<file path="src/rtl/target_number_gen_if.sv">
// target_number_gen_if: round request (new_req, Max_digit, round, fixed_mode) from game FSM and BCD target result (target_digits, target_valid, busy) back
interface target_number_gen_if #(
  parameter int N_DIGITS = 3,
  parameter int MW = $clog2(N_DIGITS + 1)
);
  logic new_req;
  logic [MW-1:0] Max_digit;
  logic [2:0] round;
  logic fixed_mode;
  logic [4*N_DIGITS-1:0] target_digits;
  logic target_valid;
  logic busy;
  modport master (output new_req, Max_digit, round, fixed_mode, input target_digits, target_valid, busy);
  modport slave (input new_req, Max_digit, round, fixed_mode, output target_digits, target_valid, busy);
endinterface

</file>
<file path="src/rtl/target_number_gen.sv">
// target_number_gen: BCD target generator (LFSR rejection sampling or legacy table); ports Clk, Reset_n (async low) and bus (slave: request in, target/valid/busy out)
module target_number_gen #(
  parameter int N_DIGITS = 3,
  parameter int LFSR_W = 16,
  parameter logic [LFSR_W-1:0] LFSR_TAPS = 16'hB400,
  parameter logic [LFSR_W-1:0] SEED = 16'hACE1,
  parameter int MW = $clog2(N_DIGITS + 1)
) (
  input logic Clk,
  input logic Reset_n,
  target_number_gen_if.slave bus
);
  localparam int D = 4 * N_DIGITS;
  localparam logic [LFSR_W-1:0] SEED_OK = (SEED == '0) ? LFSR_W'(1) : SEED;
  typedef enum logic [1:0] {IDLE, GEN, DONE} state_t;
  state_t state, state_n;
  logic [LFSR_W-1:0] lfsr;
  logic [MW-1:0] m, idx, m_in;
  logic [D-1:0] digits, fixed_val;
  logic [3:0] cand;
  logic accept, take, last;
  function automatic logic [11:0] table_val(logic [MW-1:0] mm, logic [2:0] r);
    case (int'(mm) * 8 + int'(r))
      9: table_val = 12'h002;
      10: table_val = 12'h008;
      11: table_val = 12'h003;
      17: table_val = 12'h057;
      18: table_val = 12'h096;
      19: table_val = 12'h021;
      25: table_val = 12'h123;
      26: table_val = 12'h000;
      27: table_val = 12'h999;
      default: table_val = 12'h000;
    endcase
  endfunction
  always_comb begin
    m_in = (bus.Max_digit == '0) ? MW'(1) : (int'(bus.Max_digit) > N_DIGITS) ? MW'(N_DIGITS) : bus.Max_digit;
    cand = lfsr[3:0];
    accept = bus.new_req && state != GEN;
    take = state == GEN && cand <= 4'd9;
    last = take && idx + MW'(1) == m;
    fixed_val = D'(table_val(m_in, bus.round));
    state_n = accept ? (bus.fixed_mode ? DONE : GEN) : last ? DONE : state;
  end
  always_ff @(posedge Clk or negedge Reset_n)
    if (!Reset_n) state <= IDLE;
    else state <= state_n;
  always_ff @(posedge Clk or negedge Reset_n)
    if (!Reset_n) begin
      lfsr <= SEED_OK;
      digits <= '0;
      idx <= '0;
      m <= '0;
    end else begin
      lfsr <= (lfsr >> 1) ^ (lfsr[0] ? LFSR_TAPS : '0);
      if (accept) begin
        m <= m_in;
        idx <= '0;
        digits <= bus.fixed_mode ? fixed_val : '0;
      end else if (take) begin
        digits[4*int'(idx) +: 4] <= cand;
        idx <= idx + MW'(1);
      end
    end
  assign bus.target_digits = digits;
  assign bus.target_valid = state == DONE;
  assign bus.busy = state == GEN;
endmodule

</file>
<file path="src/flat_wrapper.sv">
// flat-port wrapper written by rule: the top's interface ports become plain ports
module target_number_gen_flat 
#(
  parameter int N_DIGITS = 3,
  parameter int LFSR_W = 16,
  parameter logic [LFSR_W-1:0] LFSR_TAPS = 16'hB400,
  parameter logic [LFSR_W-1:0] SEED = 16'hACE1,
  parameter int MW = $clog2(N_DIGITS + 1)
)
  (Clk, Reset_n, bus_new_req, bus_Max_digit, bus_round, bus_fixed_mode, bus_target_digits, bus_target_valid, bus_busy);
  target_number_gen_if #(.N_DIGITS(N_DIGITS), .MW(MW)) bus_i ();
  input logic Clk;
  input logic Reset_n;
  input wire logic [$bits(bus_i.new_req)-1:0] bus_new_req;
  input wire logic [$bits(bus_i.Max_digit)-1:0] bus_Max_digit;
  input wire logic [$bits(bus_i.round)-1:0] bus_round;
  input wire logic [$bits(bus_i.fixed_mode)-1:0] bus_fixed_mode;
  output wire logic [$bits(bus_i.target_digits)-1:0] bus_target_digits;
  output wire logic [$bits(bus_i.target_valid)-1:0] bus_target_valid;
  output wire logic [$bits(bus_i.busy)-1:0] bus_busy;
  assign bus_i.new_req = bus_new_req;
  assign bus_i.Max_digit = bus_Max_digit;
  assign bus_i.round = bus_round;
  assign bus_i.fixed_mode = bus_fixed_mode;
  assign bus_target_digits = bus_i.target_digits;
  assign bus_target_valid = bus_i.target_valid;
  assign bus_busy = bus_i.busy;
  target_number_gen #(.N_DIGITS(N_DIGITS), .LFSR_W(LFSR_W), .LFSR_TAPS(LFSR_TAPS), .SEED(SEED), .MW(MW)) u_core (.Clk(Clk), .Reset_n(Reset_n), .bus(bus_i));
endmodule
</file>
<file path="config.mk">
export PLATFORM = ihp-sg13g2
export DESIGN_NAME = target_number_gen_flat
export DESIGN_NICKNAME = d
export VERILOG_FILES = /design/src/rtl/target_number_gen_if.sv /design/src/rtl/target_number_gen.sv /design/src/flat_wrapper.sv
export SDC_FILE = /design/constraint.sdc
export NUM_CORES = 1
export LEC_CHECK = 0
export BUFFER_PORTS_ARGS = -buffer_cell sg13g2_buf_2
export CORE_MARGIN = 35
export CORE_UTILIZATION = 52
export CTS_BUF_LIST = sg13g2_buf_4
export DETAILED_ROUTE_END_ITERATION = 16
export PLACE_DENSITY = 0.77
export SETUP_SLACK_MARGIN = 0.5
export SLEW_MARGIN = 20
export SYNTH_ARGS = -nofsm -noshare
export SYNTH_HDL_FRONTEND = slang
export SYNTH_SLANG_ARGS = --single-unit
</file>
<file path="constraint.sdc">
create_clock -name Clk -period 0.9 [get_ports Clk]
set_input_delay 0.135 -clock Clk [delete_from_list [all_inputs] [get_ports Clk]]
set_output_delay 0.135 -clock Clk [all_outputs]
set_load 0.02 [all_outputs]
</file>
<file path="ihp-sg13g2_excerpts/config.mk">
# From ihp-sg13g2/config.mk (excerpt)
# A value set with ?= is a default, which the design's own settings replace.
export DONT_USE_CELLS += \
sg13g2_lgcp_1 \
sg13g2_sighold \
sg13g2_slgcp_1 \
sg13g2_dfrbp_2
export MIN_ROUTING_LAYER    ?= Metal2
export MAX_ROUTING_LAYER    ?= Metal5
</file>
<file path="ihp-sg13g2_excerpts/tech.lef">
# From ihp-sg13g2/lef/sg13g2_tech.lef (excerpt)
LAYER Metal2
  TYPE ROUTING ;
  DIRECTION VERTICAL ;
  PITCH 0.48 ;
  WIDTH 0.20 ;
END Metal2
LAYER Metal3
  TYPE ROUTING ;
  DIRECTION HORIZONTAL ;
  PITCH 0.42 ;
  WIDTH 0.20 ;
END Metal3
LAYER Metal4
  TYPE ROUTING ;
  DIRECTION VERTICAL ;
  PITCH 0.48 ;
  WIDTH 0.20 ;
END Metal4
LAYER Metal5
  TYPE ROUTING ;
  DIRECTION HORIZONTAL ;
  PITCH 0.42 ;
  WIDTH 0.20 ;
END Metal5
# From ihp-sg13g2/lef/sg13g2_stdcell.lef (excerpt)
SITE CoreSite
  CLASS CORE ;
  SIZE 0.48 BY 3.78 ;
END CoreSite
</file>
<file path="ihp-sg13g2_excerpts/setRC.tcl">
# From ihp-sg13g2/setRC.tcl (excerpt)
# Resistance in kohm and capacitance in pF, per um of wire. Final timing uses extracted values instead.
set_layer_rc -layer Metal2 -resistance 2.53519E-03 -capacitance 1.69121E-04
set_layer_rc -layer Metal3 -resistance 1.54329E-03 -capacitance 1.82832E-04
set_layer_rc -layer Metal4 -resistance 6.31424E-04 -capacitance 1.66454E-04
set_layer_rc -layer Metal5 -resistance 6.84051E-04 -capacitance 8.57431E-05
set_wire_rc -signal -resistance 2.07259E-03 -capacitance 1.73072E-04
set_wire_rc -clock -resistance 2.48603E-03 -capacitance 1.44812E-04
</file>
<file path="ihp-sg13g2_excerpts/cells.lib">
/* Parts of the Liberty data used for synthesis and timing (excerpt, values as in the source). It
   holds, for a selection of cell families, the type with the most instances after synthesis of the
   first run. It also covers part of the worst setup path after layout of the first run. Delay
   tables are given for some arcs of that path. Other cells, attributes and tables are omitted. */
/* ihp-sg13g2/lib/sg13g2_stdcell_typ_1p20V_25C.lib */
library (sg13g2_stdcell_typ_1p20V_25C) {
  delay_model : table_lookup;
  capacitive_load_unit (1,pf);
  leakage_power_unit : "1pW";
  time_unit : "1ns";
  voltage_unit : "1V";
  input_threshold_pct_fall : 50;
  input_threshold_pct_rise : 50;
  nom_temperature : 25;
  nom_voltage : 1.2;
  output_threshold_pct_fall : 50;
  output_threshold_pct_rise : 50;
  slew_lower_threshold_pct_fall : 20;
  slew_lower_threshold_pct_rise : 20;
  slew_upper_threshold_pct_fall : 80;
  slew_upper_threshold_pct_rise : 80;
  operating_conditions (sg13g2_stdcell_typ_1p20V_25C) {
    process : 1;
    temperature : 25;
    voltage : 1.2;
  }
  lu_table_template (TIMING_DELAY_7x7ds1) {
    variable_1 : input_net_transition;
    variable_2 : total_output_net_capacitance;
  }
  cell (sg13g2_a21oi_1) {
    area : 9.072;
    cell_leakage_power : 114.477;
    pin (Y) {
      direction : "output";
      function : "!((A1*A2)+B1)";
    }
    pin (A1) {
      direction : "input";
      capacitance : 0.00301392;
    }
    pin (A2) {
      direction : "input";
      capacitance : 0.00304949;
    }
    pin (B1) {
      direction : "input";
      capacitance : 0.00287829;
    }
  }
  cell (sg13g2_a21oi_2) {
    area : 14.5152;
    pin (Y) {
      direction : "output";
      function : "!((A1*A2)+B1)";
      timing () {
        related_pin : "A1";
        timing_sense : negative_unate;
        timing_type : combinational;
        cell_rise (TIMING_DELAY_7x7ds1) {
          index_1 ("0.0186, 0.0966, 0.174, 0.3294, 0.6408, 1.263, 2.5074");
          index_2 ("0.001, 0.0468, 0.078, 0.1296, 0.216, 0.36, 0.6");
          values ( \
            "0.0426892, 0.17852, 0.269002, 0.418546, 0.668609, 1.08553, 1.78121", \
            "0.0672979, 0.210893, 0.301835, 0.45173, 0.702437, 1.11971, 1.81559", \
            "0.0802396, 0.238021, 0.330107, 0.480263, 0.7311, 1.14825, 1.84389", \
            "0.0951889, 0.285704, 0.384, 0.537452, 0.789222, 1.20678, 1.90207", \
            "0.110399, 0.361723, 0.476112, 0.64425, 0.905577, 1.32634, 2.02224", \
            "0.124845, 0.46811, 0.612654, 0.813549, 1.10723, 1.55231, 2.25791", \
            "0.1438, 0.608124, 0.804323, 1.06648, 1.4228, 1.93615, 2.69882" \
          );
        }
      }
    }
    pin (A1) {
      direction : "input";
      capacitance : 0.00581304;
    }
    pin (A2) {
      direction : "input";
      capacitance : 0.00608028;
    }
    pin (B1) {
      direction : "input";
      capacitance : 0.00564011;
    }
  }
  cell (sg13g2_buf_2) {
    area : 9.072;
    pin (X) {
      direction : "output";
      function : "A";
      timing () {
        related_pin : "A";
        timing_sense : positive_unate;
        timing_type : combinational;
        cell_fall (TIMING_DELAY_7x7ds1) {
          index_1 ("0.0186, 0.0966, 0.174, 0.3294, 0.6408, 1.263, 2.5074");
          index_2 ("0.001, 0.0468, 0.078, 0.1296, 0.216, 0.36, 0.6");
          values ( \
            "0.0610477, 0.122568, 0.157706, 0.215185, 0.311077, 0.470558, 0.736255", \
            "0.0973287, 0.160149, 0.195372, 0.252816, 0.348678, 0.508213, 0.773823", \
            "0.121182, 0.185907, 0.221283, 0.278717, 0.374545, 0.533945, 0.799671", \
            "0.154834, 0.224317, 0.259635, 0.317004, 0.4127, 0.572011, 0.837483", \
            "0.200369, 0.278554, 0.314848, 0.371552, 0.466412, 0.625818, 0.890958", \
            "0.25536, 0.348347, 0.386094, 0.442896, 0.537948, 0.696205, 0.961124", \
            "0.323575, 0.436744, 0.478766, 0.539276, 0.635419, 0.794093, 1.05872" \
          );
        }
      }
    }
    pin (A) {
      direction : "input";
      capacitance : 0.00261926;
    }
  }
  cell (sg13g2_dfrbpq_1) {
    area : 48.9888;
    cell_leakage_power : 510.516;
    pin (Q) {
      direction : "output";
      function : "IQ";
    }
    pin (CLK) {
      direction : "input";
      capacitance : 0.00276968;
    }
    pin (D) {
      direction : "input";
      capacitance : 0.00141962;
    }
    pin (RESET_B) {
      direction : "input";
      capacitance : 0.00508666;
    }
    ff (IQ,IQN) {
      clear : "RESET_B'";
      clocked_on : "CLK";
      next_state : "D";
    }
  }
  cell (sg13g2_inv_1) {
    area : 5.4432;
    cell_leakage_power : 63.0032;
    pin (Y) {
      direction : "output";
      function : "!(A)";
    }
    pin (A) {
      direction : "input";
      capacitance : 0.00286745;
    }
  }
  cell (sg13g2_nand2b_1) {
    area : 9.072;
    cell_leakage_power : 128.618;
    pin (Y) {
      direction : "output";
      function : "!(!A_N*B)";
    }
    pin (A_N) {
      direction : "input";
      capacitance : 0.00224218;
    }
    pin (B) {
      direction : "input";
      capacitance : 0.00302537;
    }
  }
  cell (sg13g2_nor3_1) {
    area : 9.072;
    cell_leakage_power : 95.0841;
    pin (Y) {
      direction : "output";
      function : "!(A+B+C)";
    }
    pin (A) {
      direction : "input";
      capacitance : 0.00301098;
    }
    pin (B) {
      direction : "input";
      capacitance : 0.00302226;
    }
    pin (C) {
      direction : "input";
      capacitance : 0.00289876;
    }
  }
}
</file>
## Use of the excerpt's cells after synthesis of the first run

Cells by type:

| cell | number | area (µm²) |
|---|---|---|
| dfrbpq_1 | 34 | 1665.6 |
| a21oi_1 | 12 | 108.9 |
| inv_1 | 12 | 65.3 |
| nor3_1 | 7 | 63.5 |
| nand2b_1 | 6 | 54.4 |
| buf_2 | 1 | 9.1 |
| types not in the excerpt (24) | 66 | 727.4 |
| total | 138 | 2694.2 |

## Cell delays on the worst setup path of the routed design of the first run

With extracted wires. A load is pins plus wire; the timer also models wire resistance, so a delay can differ from the table's value at that load.

| start of the path | value |
|---|---|
| path kind | register to register |
| clock arrival at the launching flip-flop | 0.2196 ns |

Arc by arc:

| cell | timing arc | edge in and out | wire delay to the input (ns) | input transition (ns) | load capacitance (pF) | cell delay (ns) | output arrival (ns) |
|---|---|---|---|---|---|---|---|
| dfrbpq_1 | CLK to Q | rise to fall | 0.0000 | 0.0435 | 0.0074 | 0.1818 | 0.4014 |
| nand2b_2 | A_N to Y | fall to fall | 0.0001 | 0.0317 | 0.0212 | 0.1362 | 0.5377 |
| buf_1 | A to X | fall to fall | 0.0005 | 0.0781 | 0.0048 | 0.0872 | 0.6254 |
| buf_1 | A to X | fall to fall | 0.0000 | 0.0263 | 0.0050 | 0.0659 | 0.6914 |
| buf_1 | A to X | fall to fall | 0.0001 | 0.0254 | 0.0047 | 0.0647 | 0.7561 |
| buf_2 | A to X | fall to fall | 0.0000 | 0.0245 | 0.0094 | 0.0751 | 0.8313 |
| a21oi_2 | A1 to Y | fall to rise | 0.0001 | 0.0272 | 0.0161 | 0.0903 | 0.9217 |
| a22oi_1 | A2 to Y | rise to fall | 0.0005 | 0.0952 | 0.0102 | 0.1201 | 1.0423 |
| o21ai_1 | A1 to Y | fall to rise | 0.0002 | 0.1141 | 0.0072 | 0.1445 | 1.1870 |

| at the end point | value |
|---|---|
| data arrival time | 1.1871 ns |
| data required time | 0.9819 ns |
| setup slack | -0.2052 ns |

==> results.md, run 1 <==
* Period utilization at 123%
* Combinational group share of total power at 20.8%
* Worst hold path class: in -> reg
* Vias in the first global route at 1390
* Max Clock Freq at 0.905 GHz
* Crit path DAT at 1.19 ns
* H-tree Lvls at 3
* Status: finished with violations
* Largest family of logic cells by synthesized area: simple AND/OR/NAND/NOR gates
* CP Capture Type: flip-flop
* Yosys reg bits at 34
* Sw Ratio at 20.8%
* Clock slew at reported path FFs at 0.04 ns
* Wire length on Metal3 at 2.85 mm
* First-pass GRT wire length at 9.77 mm
* Routed wl Metal4 at 585 um
* Tot GR Track Use at 4.51%
* Simple-Gate Fraction of Synth Area at 17.0%
* Drt pass-1 iters at 4
* Internal power at 0.00301 W
* Setup violators final at 18
* Gp weighted congestion at 0.504
* Global route overflow at 0
* Sink Count at 34
* Input/output buffers at 22
* Die Ht at 142 um
* Setup WS post-layout at -0.205 ns
* Clock share of power at 20.1%
* WS Path Type: reg -> reg
* Failing checks: negative setup slack
* Min cycle time layout at 1.11 ns
* Hold_buf cts at 0
* Yosys warning total at 1
* Wire length on Metal2 at 3.60 mm
* RSZ-0062 raised after global routing: true
* Post-route insts no fill at 231
* Avg WL per Cell at 30.5 um
* Mux contribution to synthesized area at 3.37%
* CTS root buffer: buf_4
* Placed insts at 186
* Compound-cell area share of the yosys netlist at 9.96%
* Peak supply drop at 4.97 mV
* Synth unique cells at 30
* Clock skew at 0.00641 ns
* Initial drt markers at 84
* CP required at 0.98 ns
* Synthesized cell area at 2690 um^2
* Antenna-violating nets left at 0
* Seq pwr share at 59.1%
* Critical Path Start Type: flip-flop
* Vias per cell at 6.51
* Area grow syn2layout at 49.6%
* Crit path max fanout at 3
* CTS Buffer Depth at 2
* Layout cell share with drive strength beyond 1 at 40.3%
* Worst R2R Setup Slack at -0.21 ns
* Number of max-cap violations at 0
* Worst relative slew slack at 91.4%
* Die W at 142 um
* CTS tree: done
* Layout Nets at 236
* Cell Pwr Density at 943 nW/um^2
* Die area at 20200 um^2
* Largest net degree at the start of global routing at 9
* # IOs at 23
* Final wirelength at 7.04 mm
* Post-DP HPWL at 4.34 mm
* Worst-margin pin slew at 0.216 ns
* Tapcells at 0
* Std cell rows at 18
* CTS Buf Count at 9
* Via count at 1503
* DRC viols at 0
* Total nets after synthesis at 147
* Static leakage at 93.8 nW
* Starting Density at 55.4%
* Max-fanout violation count at 0
* Hold Fails Final Rpt at 0
* Core Footprint at 4870 um^2
* Post-route setup TNS at -1.85 ns
* Switching Power at 0.000790 W
* Post-synthesis area per instance at 19.5 um^2
* Worst-Skew Late Latency at 0.22 ns
* Slew Viols, Final at 0
* Antenna diodes at 0
* Syn Inst Count at 138
* Post-synthesis xor/xnor area fraction at 3.77%
* Initial antenna violation count at 0
* Seq/Total Area, Yosys at 61.8%
power groups by stage:
| stage | clock network, W | logic (W) | registers, W |
|---|---|---|---|
| 2_1_floorplan | 0 | 0.000222 | 0.00226 |
| 3_3_place_gp | 0 | 0.000483 | 0.00221 |
| 3_5_place_dp | 0 | 0.000499 | 0.00222 |
| 4_1_cts | 0.000759 | 0.000738 | 0.00224 |
| 5_1_grt | 0.000822 | 0.000834 | 0.00225 |
| 6_report | 0.000766 | 0.000790 | 0.00224 |
critical path: stages, from the launching register on:
cell,delay (ns)
dfrbpq_1,0.18
nand2b_2,0.14
buf_1,0.09
buf_1,0.07
buf_1,0.06
buf_2,0.08
a21oi_2,0.09
a22oi_1,0.12
o21ai_1,0.14
synthesized netlist by cell type:
library cell,instances,area (um^2)
a21oi_1,12,109
nor4_1,4,43.5
nor2_2,1,10.9
a221oi_1,3,43.5
a21o_1,2,25.4
and2_1,2,18.1
and3_1,1,12.7
mux2_1,5,90.7
buf_4,1,14.5
inv_1,12,65.3
nand2b_1,6,54.4
or4_1,1,14.5
and2_2,1,10.9
buf_2,1,9.07
nand3b_1,2,25.4
and4_1,1,14.5
nor2b_1,5,45.4
xnor2_1,3,43.5
inv_2,1,7.26
nor2_1,7,50.8
xor2_1,4,58.1
o21ai_1,4,36.3
a22oi_1,5,54.2
buf_1,2,14.5
nand4_1,1,10.9
nor3_1,7,63.5
dfrbpq_1,34,1670
nand3_1,4,36.3
or2_1,1,9.07
nand2_1,5,36.3
final cells by class:
type / instances / area (um^2)
clock buffer: 9 / 131
timing repair buffer: 82 / 1070
fill: 166 / 836
clock inverter: 6 / 32.7
multi-input combinational: 87 / 1030
sequential: 34 / 1690
inverter: 13 / 76.2
logic make-up (layout without fill, tap and decap cells):
kind of cell / count (synthesis) / in the layout
mux: 5 / 5
flops: 34 / 34
simple gates: 49 / 49
xor+xnor: 7 / 7
compound gates: 26 / 26
buf+inv: 17 / 110
cell usage in the layout, fill, tap and decap left out, types with 4 or more instances in the layout:
cell	n
nor2_1	5
buf_4	9
mux2_1	5
buf_2	20
nor3_2	4
nand3_1	4
inv_1	16
nand2_1	4
nand2b_1	5
xor2_1	4
nor4_2	4
nor2b_1	5
buf_8	27
dfrbpq_2	15
buf_1	35
a21oi_1	9
dfrbpq_1	19
o21ai_1	4
a22oi_1	5
path summary, 6_finish.rpt:
path | startpoint | end | cells past startpoint
worst max-delay path | u_core.state[1]$_DFFE_PN0P_ | u_core.bus.target_digits[2]$_DFFE_PN0P_ | 8
worst min-delay path | bus_fixed_mode | u_core.state[1]$_DFFE_PN0P_ | 3
worst max register to register | u_core.state[1]$_DFFE_PN0P_ | u_core.bus.target_digits[2]$_DFFE_PN0P_ | 8
worst min register to register | u_core.lfsr[7]$_DFF_PN1_ | u_core.lfsr[6]$_DFF_PN1_ | 0
max in group asynchronous | Reset_n | u_core.bus.target_digits[5]$_DFFE_PN0P_ | 2
min in group asynchronous | Reset_n | u_core.bus.target_digits[0]$_DFFE_PN0P_ | 1
timing repair:
| action | CTS | global route |
|---|---|---|
| setup endpoints to repair | 61 | 39 |
| pin swaps | 14 | 10 |
| setup buffers | 23 | 7 |
| resized for setup | 51 | 14 |
state kept, by name (all words and copies together) (netlist names):
signal                    flops
u_core.lfsr                  16
u_core.bus.target_digits     12
u_core.idx                    2
u_core.m                      2
u_core.state                  2
per-layer routing:
metal	track usage, %	up-vias	part of all wire, %
Metal1	-	687	-
Metal2	11.9	718	51
Metal3	6.57	98	40
Metal4	0.157	0	8.3
Metal5	0	-	0
metrics by stage:
stage / utilization (%) / instance area, um^2 / hold WS (ns) / worst slack, ns / power (W)
4_1_cts: 79.5 / 3870 / 0.123 / -0.0876 / 0.00373
6_report: 82.8 / 4030 / 0.130 / -0.205 / 0.00380
2_1_floorplan: - / 2790 / 0.184 / -0.0234 / 0.00248
3_5_place_dp: 65.2 / 3180 / 0.185 / -0.104 / 0.00272
3_3_place_gp: 65.2 / 3180 / 0.186 / -0.0479 / 0.00270
5_1_grt: 82.8 / 4030 / 0.121 / -0.242 / 0.00391
Power figures use the tool's default switching activity.
==> run 2: changes to the inputs <==
--- a/config.mk
+++ b/config.mk
@@ -7,10 +7,10 @@
 export LEC_CHECK = 0
 export BUFFER_PORTS_ARGS = -buffer_cell sg13g2_buf_2
 export CORE_MARGIN = 35
-export CORE_UTILIZATION = 52
+export CORE_UTILIZATION = 46
 export CTS_BUF_LIST = sg13g2_buf_4
 export DETAILED_ROUTE_END_ITERATION = 16
-export PLACE_DENSITY = 0.77
+export PLACE_DENSITY = 0.69
 export SETUP_SLACK_MARGIN = 0.5
 export SLEW_MARGIN = 20
 export SYNTH_ARGS = -nofsm -noshare
==> run 2 against run 1 <==
Highest routed layer unchanged; register-to-register slack better by 0.10 ns; die area grew 6.5%; core utilization shrank 12 points; cell count fell by 1.3%; routed wire length is 17% lower; critical endpoint is now u_core.bus.target_digits[7]$_DFFE_PN0P_; combinational power is 8.6% lower; global-route usage shrank 0.90 points; the run still ends with negative setup slack unresolved; critical path type unchanged; non-clock buffer count down 4; power down 2.0%; worst hold slack got worse by 0.012 ns.
==> results.md, run 2 (synthesis results as in run 1) <==
* Status: finished with violations
* Failing checks: negative setup slack
* Via count at 1338
* Core Footprint at 5480 um^2
* Vias in the first global route at 1312
* Setup WS post-layout at -0.104 ns
* Number of max-cap violations at 0
* Area grow syn2layout at 43.8%
* Hold Fails Final Rpt at 0
* Min cycle time layout at 1.00 ns
* Layout cell share with drive strength beyond 1 at 39.0%
* Post-DP HPWL at 4.30 mm
* Layout Nets at 232
* Std cell rows at 19
* Worst relative slew slack at 89.6%
* Post-route insts no fill at 228
* Max-fanout violation count at 0
* Hold_buf cts at 0
* Max reg flops at 16
* Cell Pwr Density at 961 nW/um^2
* Static leakage at 130 nW
* Initial antenna violation count at 0
* Worst hold slack at 0.118 ns
* H-tree Lvls at 3
* Crit path DAT at 1.10 ns
* Avg WL per Cell at 25.5 um
* Worst-Skew Late Latency at 0.23 ns
* Drt pass-1 iters at 4
* Placed insts at 189
* Setup violators final at 17
* Max Clock Freq at 0.996 GHz
* Clock skew at 0.00802 ns
* Largest Register: u_core.lfsr
* Largest net degree at the start of global routing at 9
* Vias per cell at 5.87
* Crit path max fanout at 6
* Commonest cells after routing, fill and taps aside: 36 x buf_1, 23 x buf_2, 18 x buf_8, 18 x dfrbpq_1, 17 x inv_1
* Global route overflow at 0
* Die area at 21500 um^2
* Input/output buffers at 22
* Die Ht at 147 um
* Setup WS pre-CTS at -0.108 ns
* Peak supply drop at 8.06 mV
* Antenna diodes at 0
* CTS tree: done
* Gp weighted congestion at 0.498
* Clock slew at reported path FFs at 0.05 ns
* DRC viols at 0
* Antenna-violating nets left at 0
* Final Total Pwr at 0.00372 W
* Slew Viols, Final at 0
* CP Capture Type: flip-flop
* Initial drt markers at 97
* First-pass GRT wire length at 8.54 mm
* Starting Density at 49.2%
* Worst-margin pin slew at 0.260 ns
* Final wirelength at 5.82 mm
* Final core occ at 70.7%
* Tapcells at 0
* Sink Count at 34
* CP required at 1.00 ns
* CTS root buffer: buf_4
* WS Path Type: reg -> reg
* CTS Buf Count at 9
* # IOs at 23
* Period utilization at 112%
* Tot GR Track Use at 3.61%
* Worst hold path class: in -> reg
* Die W at 147 um
* CTS Buffer Depth at 2
* Critical Path Start Type: flip-flop
* Most common cell after layout, fill and taps aside: buf_1
* RSZ-0062 raised after global routing: true
[run 2: where the power goes]
part	switching, W	internal (W)	total (W)
registers	0.0000689	0.00217	0.00224
clock network	0.000372	0.000389	0.000761
logic	0.000309	0.000413	0.000722
total	0.000750	0.00297	0.00372
[run 2: what timing repair did]
item,CTS,global route
resized for setup,40,21
cloned,0,0
endpoints found under the setup margin,38,42
pin swaps,23,8
setup buffers,14,9
[run 2: layout make-up]
| cell class | count | area (um^2) |
|---|---|---|
| clock inverter | 7 | 38.1 |
| multi-input combinational | 87 | 1020 |
| sequential | 34 | 1690 |
| clock buffer | 9 | 131 |
| fill | 262 | 1610 |
| inverter | 13 | 83.5 |
| timing repair buffer | 78 | 909 |
[run 2: routing by layer]
metal | up-vias | wire, um | global-route usage, % | share of wire, %
Metal1 | 679 | - | - | -
Metal2 | 629 | 3250 | 9.21 | 56
Metal3 | 30 | 2500 | 5.61 | 43
Metal4 | 0 | 77 | 0 | 1.3
Metal5 | - | 0 | 0 | 0
[run 2: path summary, 6_finish.rpt]
check                                             from                                      end  slack [ns]  depth (start not counted)
max                        u_core.state[1]$_DFFE_PN0P_  u_core.bus.target_digits[7]$_DFFE_PN0P_       -0.10                          6
min                                     bus_fixed_mode              u_core.state[1]$_DFFE_PN0P_        0.12                          3
max reg2reg                u_core.state[1]$_DFFE_PN0P_  u_core.bus.target_digits[7]$_DFFE_PN0P_       -0.10                          6
min reg2reg                   u_core.lfsr[9]$_DFF_PN0_                 u_core.lfsr[8]$_DFF_PN0_        0.20                          0
max in group asynchronous                      Reset_n  u_core.bus.target_digits[5]$_DFFE_PN0P_        0.55                          2
min in group asynchronous                      Reset_n                u_core.lfsr[12]$_DFF_PN0_        0.14                          1
[run 2: metrics by stage]
stage	TNS (ns)	area, um^2
finish	-1.01	3880
global route	-1.67	3880
CTS	-0.512	3700
detailed placement	-0.736	3170
global placement	-0.361	3170
floorplan	-0.0298	2790
[run 2: worst max-delay path, cell delays in order (launching register included)]
cell	delay (ns)
dfrbpq_1	0.19
nand2b_2	0.11
buf_1	0.09
nand2_2	0.09
buf_4	0.11
a221oi_1	0.18
a21oi_1	0.10
==> run 3: changes to the inputs <==
--- a/config.mk
+++ b/config.mk
@@ -6,7 +6,7 @@
 export NUM_CORES = 1
 export LEC_CHECK = 0
 export BUFFER_PORTS_ARGS = -buffer_cell sg13g2_buf_2
-export CORE_MARGIN = 35
+export CORE_MARGIN = 17
 export CORE_UTILIZATION = 46
 export CTS_BUF_LIST = sg13g2_buf_4
 export DETAILED_ROUTE_END_ITERATION = 16
==> run 3 against run 2 <==
Routed wire length is 1.3% lower; power up 1.1%; clock power is essentially flat; the flow still finishes with violations (negative setup slack); critical path type unchanged; register-to-register slack better by 0.02 ns.
==> results.md, run 3 (synthesis results as in run 1) <==
* Final wirelength at 5.75 mm
* Max-fanout violation count at 0
* CTS root buffer: buf_4
* Post-DP HPWL at 3.87 mm
* DRC viols at 0
* FF-to-FF path depth at 7
* Sw Ratio at 20.2%
* Initial antenna violation count at 0
* Status: finished with violations
* Worst R2R Setup Slack at -0.09 ns
* Via count at 1371
* Sink Count at 34
* Min cycle time layout at 0.988 ns
* Internal power at 0.00300 W
* Setup violators final at 18
* Final core occ at 74.0%
* Post-route setup TNS at -1.03 ns
* Critical Path Start Type: flip-flop
* Die Ht at 111 um
* Static leakage at 127 nW
* Tapcells at 0
* CTS Buf Count at 9
* Drt pass-1 iters at 4
* CP required at 1.00 ns
* Hold_buf cts at 0
* Clock share of power at 20.3%
* Crit path max fanout at 7
* Antenna diodes at 0
* Worst relative slew slack at 91.2%
* Layout cell share with drive strength beyond 1 at 38.8%
* Max reg flops at 16
* Worst-margin pin slew at 0.219 ns
* Worst-Skew Late Latency at 0.22 ns
* Period utilization at 110%
* Clock skew at 0.00823 ns
* Worst hold path class: in -> async
* Largest net degree at the start of global routing at 9
* Input/output buffers at 22
* Vias in the first global route at 1324
* Combinational group share of total power at 20.5%
* Starting Density at 49.5%
* Worst hold slack at 0.153 ns
* H-tree Lvls at 3
* Commonest cells after routing, fill and taps aside: 44 x buf_1, 23 x buf_8, 21 x dfrbpq_1, 19 x buf_2, 16 x inv_1
* Slew Viols, Final at 0
* Avg WL per Cell at 24.2 um
* Area grow syn2layout at 49.6%
* Number of max-cap violations at 0
* # IOs at 23
* Global route overflow at 0
* Antenna-violating nets left at 0
* Seq pwr share at 59.3%
* Std cell rows at 19
* Failing checks: negative setup slack
* Max Clock Freq at 1.01 GHz
* Switching Power at 0.000760 W
* Die W at 111 um
* Hold Fails Final Rpt at 0
* FF-to-FF End: u_core.bus.target_digits[11]$_DFFE_PN0P_
* CTS tree: done
* First-pass GRT wire length at 8.87 mm
* Setup WS post-layout at -0.0883 ns
* Largest Register: u_core.lfsr
* Initial drt markers at 132
* Gp weighted congestion at 0.453
* CP Capture Type: flip-flop
* WS Path Type: reg -> reg
* Die area at 12200 um^2
* Reg-to-reg startpoint: u_core.state[1]$_DFFE_PN0P_
* Post-placement cell area at 3240 um^2
* Vias per cell at 5.78
* RSZ-0062 raised after global routing: true
* Peak supply drop at 5.64 mV
* Core Footprint at 5450 um^2
* Layout Nets at 242
* Cell Pwr Density at 934 nW/um^2
* CTS Buffer Depth at 2
* Final Cell Area at 4030 um^2
* Tot GR Track Use at 6.70%
* Most common cell after layout, fill and taps aside: buf_1
* Clock slew at reported path FFs at 0.05 ns
* Crit path DAT at 1.09 ns
==> run 3: what timing repair did <==
item / CTS / global route
setup buffers: 14 / 15
pin swaps: 15 / 10
gates resized for setup: 39 / 24
endpoints found under the setup margin: 45 / 39
==> run 3: worst max path at each step <==
stage | start | endpoint | cells past startpoint
global route | u_core.lfsr[2]$_DFF_PN0_ | u_core.bus.target_digits[11]$_DFFE_PN0P_ | 6
finish | u_core.state[1]$_DFFE_PN0P_ | u_core.bus.target_digits[11]$_DFFE_PN0P_ | 7
detailed placement | u_core.state[1]$_DFFE_PN0P_ | u_core.bus.target_digits[8]$_DFFE_PN0P_ | 6
floorplan | u_core.lfsr[2]$_DFF_PN0_ | u_core.bus.target_digits[0]$_DFFE_PN0P_ | 4
CTS | u_core.state[1]$_DFFE_PN0P_ | u_core.bus.target_digits[0]$_DFFE_PN0P_ | 6
global placement | u_core.state[1]$_DFFE_PN0P_ | u_core.bus.target_digits[7]$_DFFE_PN0P_ | 5
==> run 3: layout make-up <==
cell class | instances | area [um^2]
clock inverter | 6 | 32.7
sequential | 34 | 1690
fill | 225 | 1420
timing repair buffer | 88 | 1060
clock buffer | 9 | 131
inverter | 13 | 83.5
multi-input combinational | 87 | 1030
==> run 3: per-layer routing <==
metal | wire length (um) | global-route usage [%] | up-vias
Metal1 | - | - | 700
Metal2 | 3220 | 18.7 | 613
Metal3 | 2170 | 9.31 | 58
Metal4 | 364 | 0 | 0
Metal5 | 0 | 0 | -
==> run 3: worst max-delay path, stage by stage (launching register included) <==
cell	delay, ns
dfrbpq_1	0.18
nand2b_2	0.11
inv_4	0.05
buf_8	0.08
nor4_2	0.21
buf_2	0.14
a21oi_2	0.03
nor2_2	0.05
==> run 3: power by group through the flow <==
stage          clock (W)  combinational (W)  sequential, W
2_1_floorplan          0           0.000222        0.00226
3_3_place_gp           0           0.000483        0.00221
3_5_place_dp           0           0.000493        0.00222
4_1_cts         0.000770           0.000689        0.00223
5_1_grt         0.000858           0.000825        0.00224
6_report        0.000763           0.000771        0.00223
==> run 3: per-stage QoR <==
stage	power, W	instances	setup slack [ns]
after floorplan	0.00248	138	-0.0234
after global placement	0.00270	193	-0.0394
after detailed placement	0.00271	193	-0.0754
after CTS	0.00368	222	-0.0669
after global routing	0.00392	237	-0.189
final	0.00376	237	-0.0883
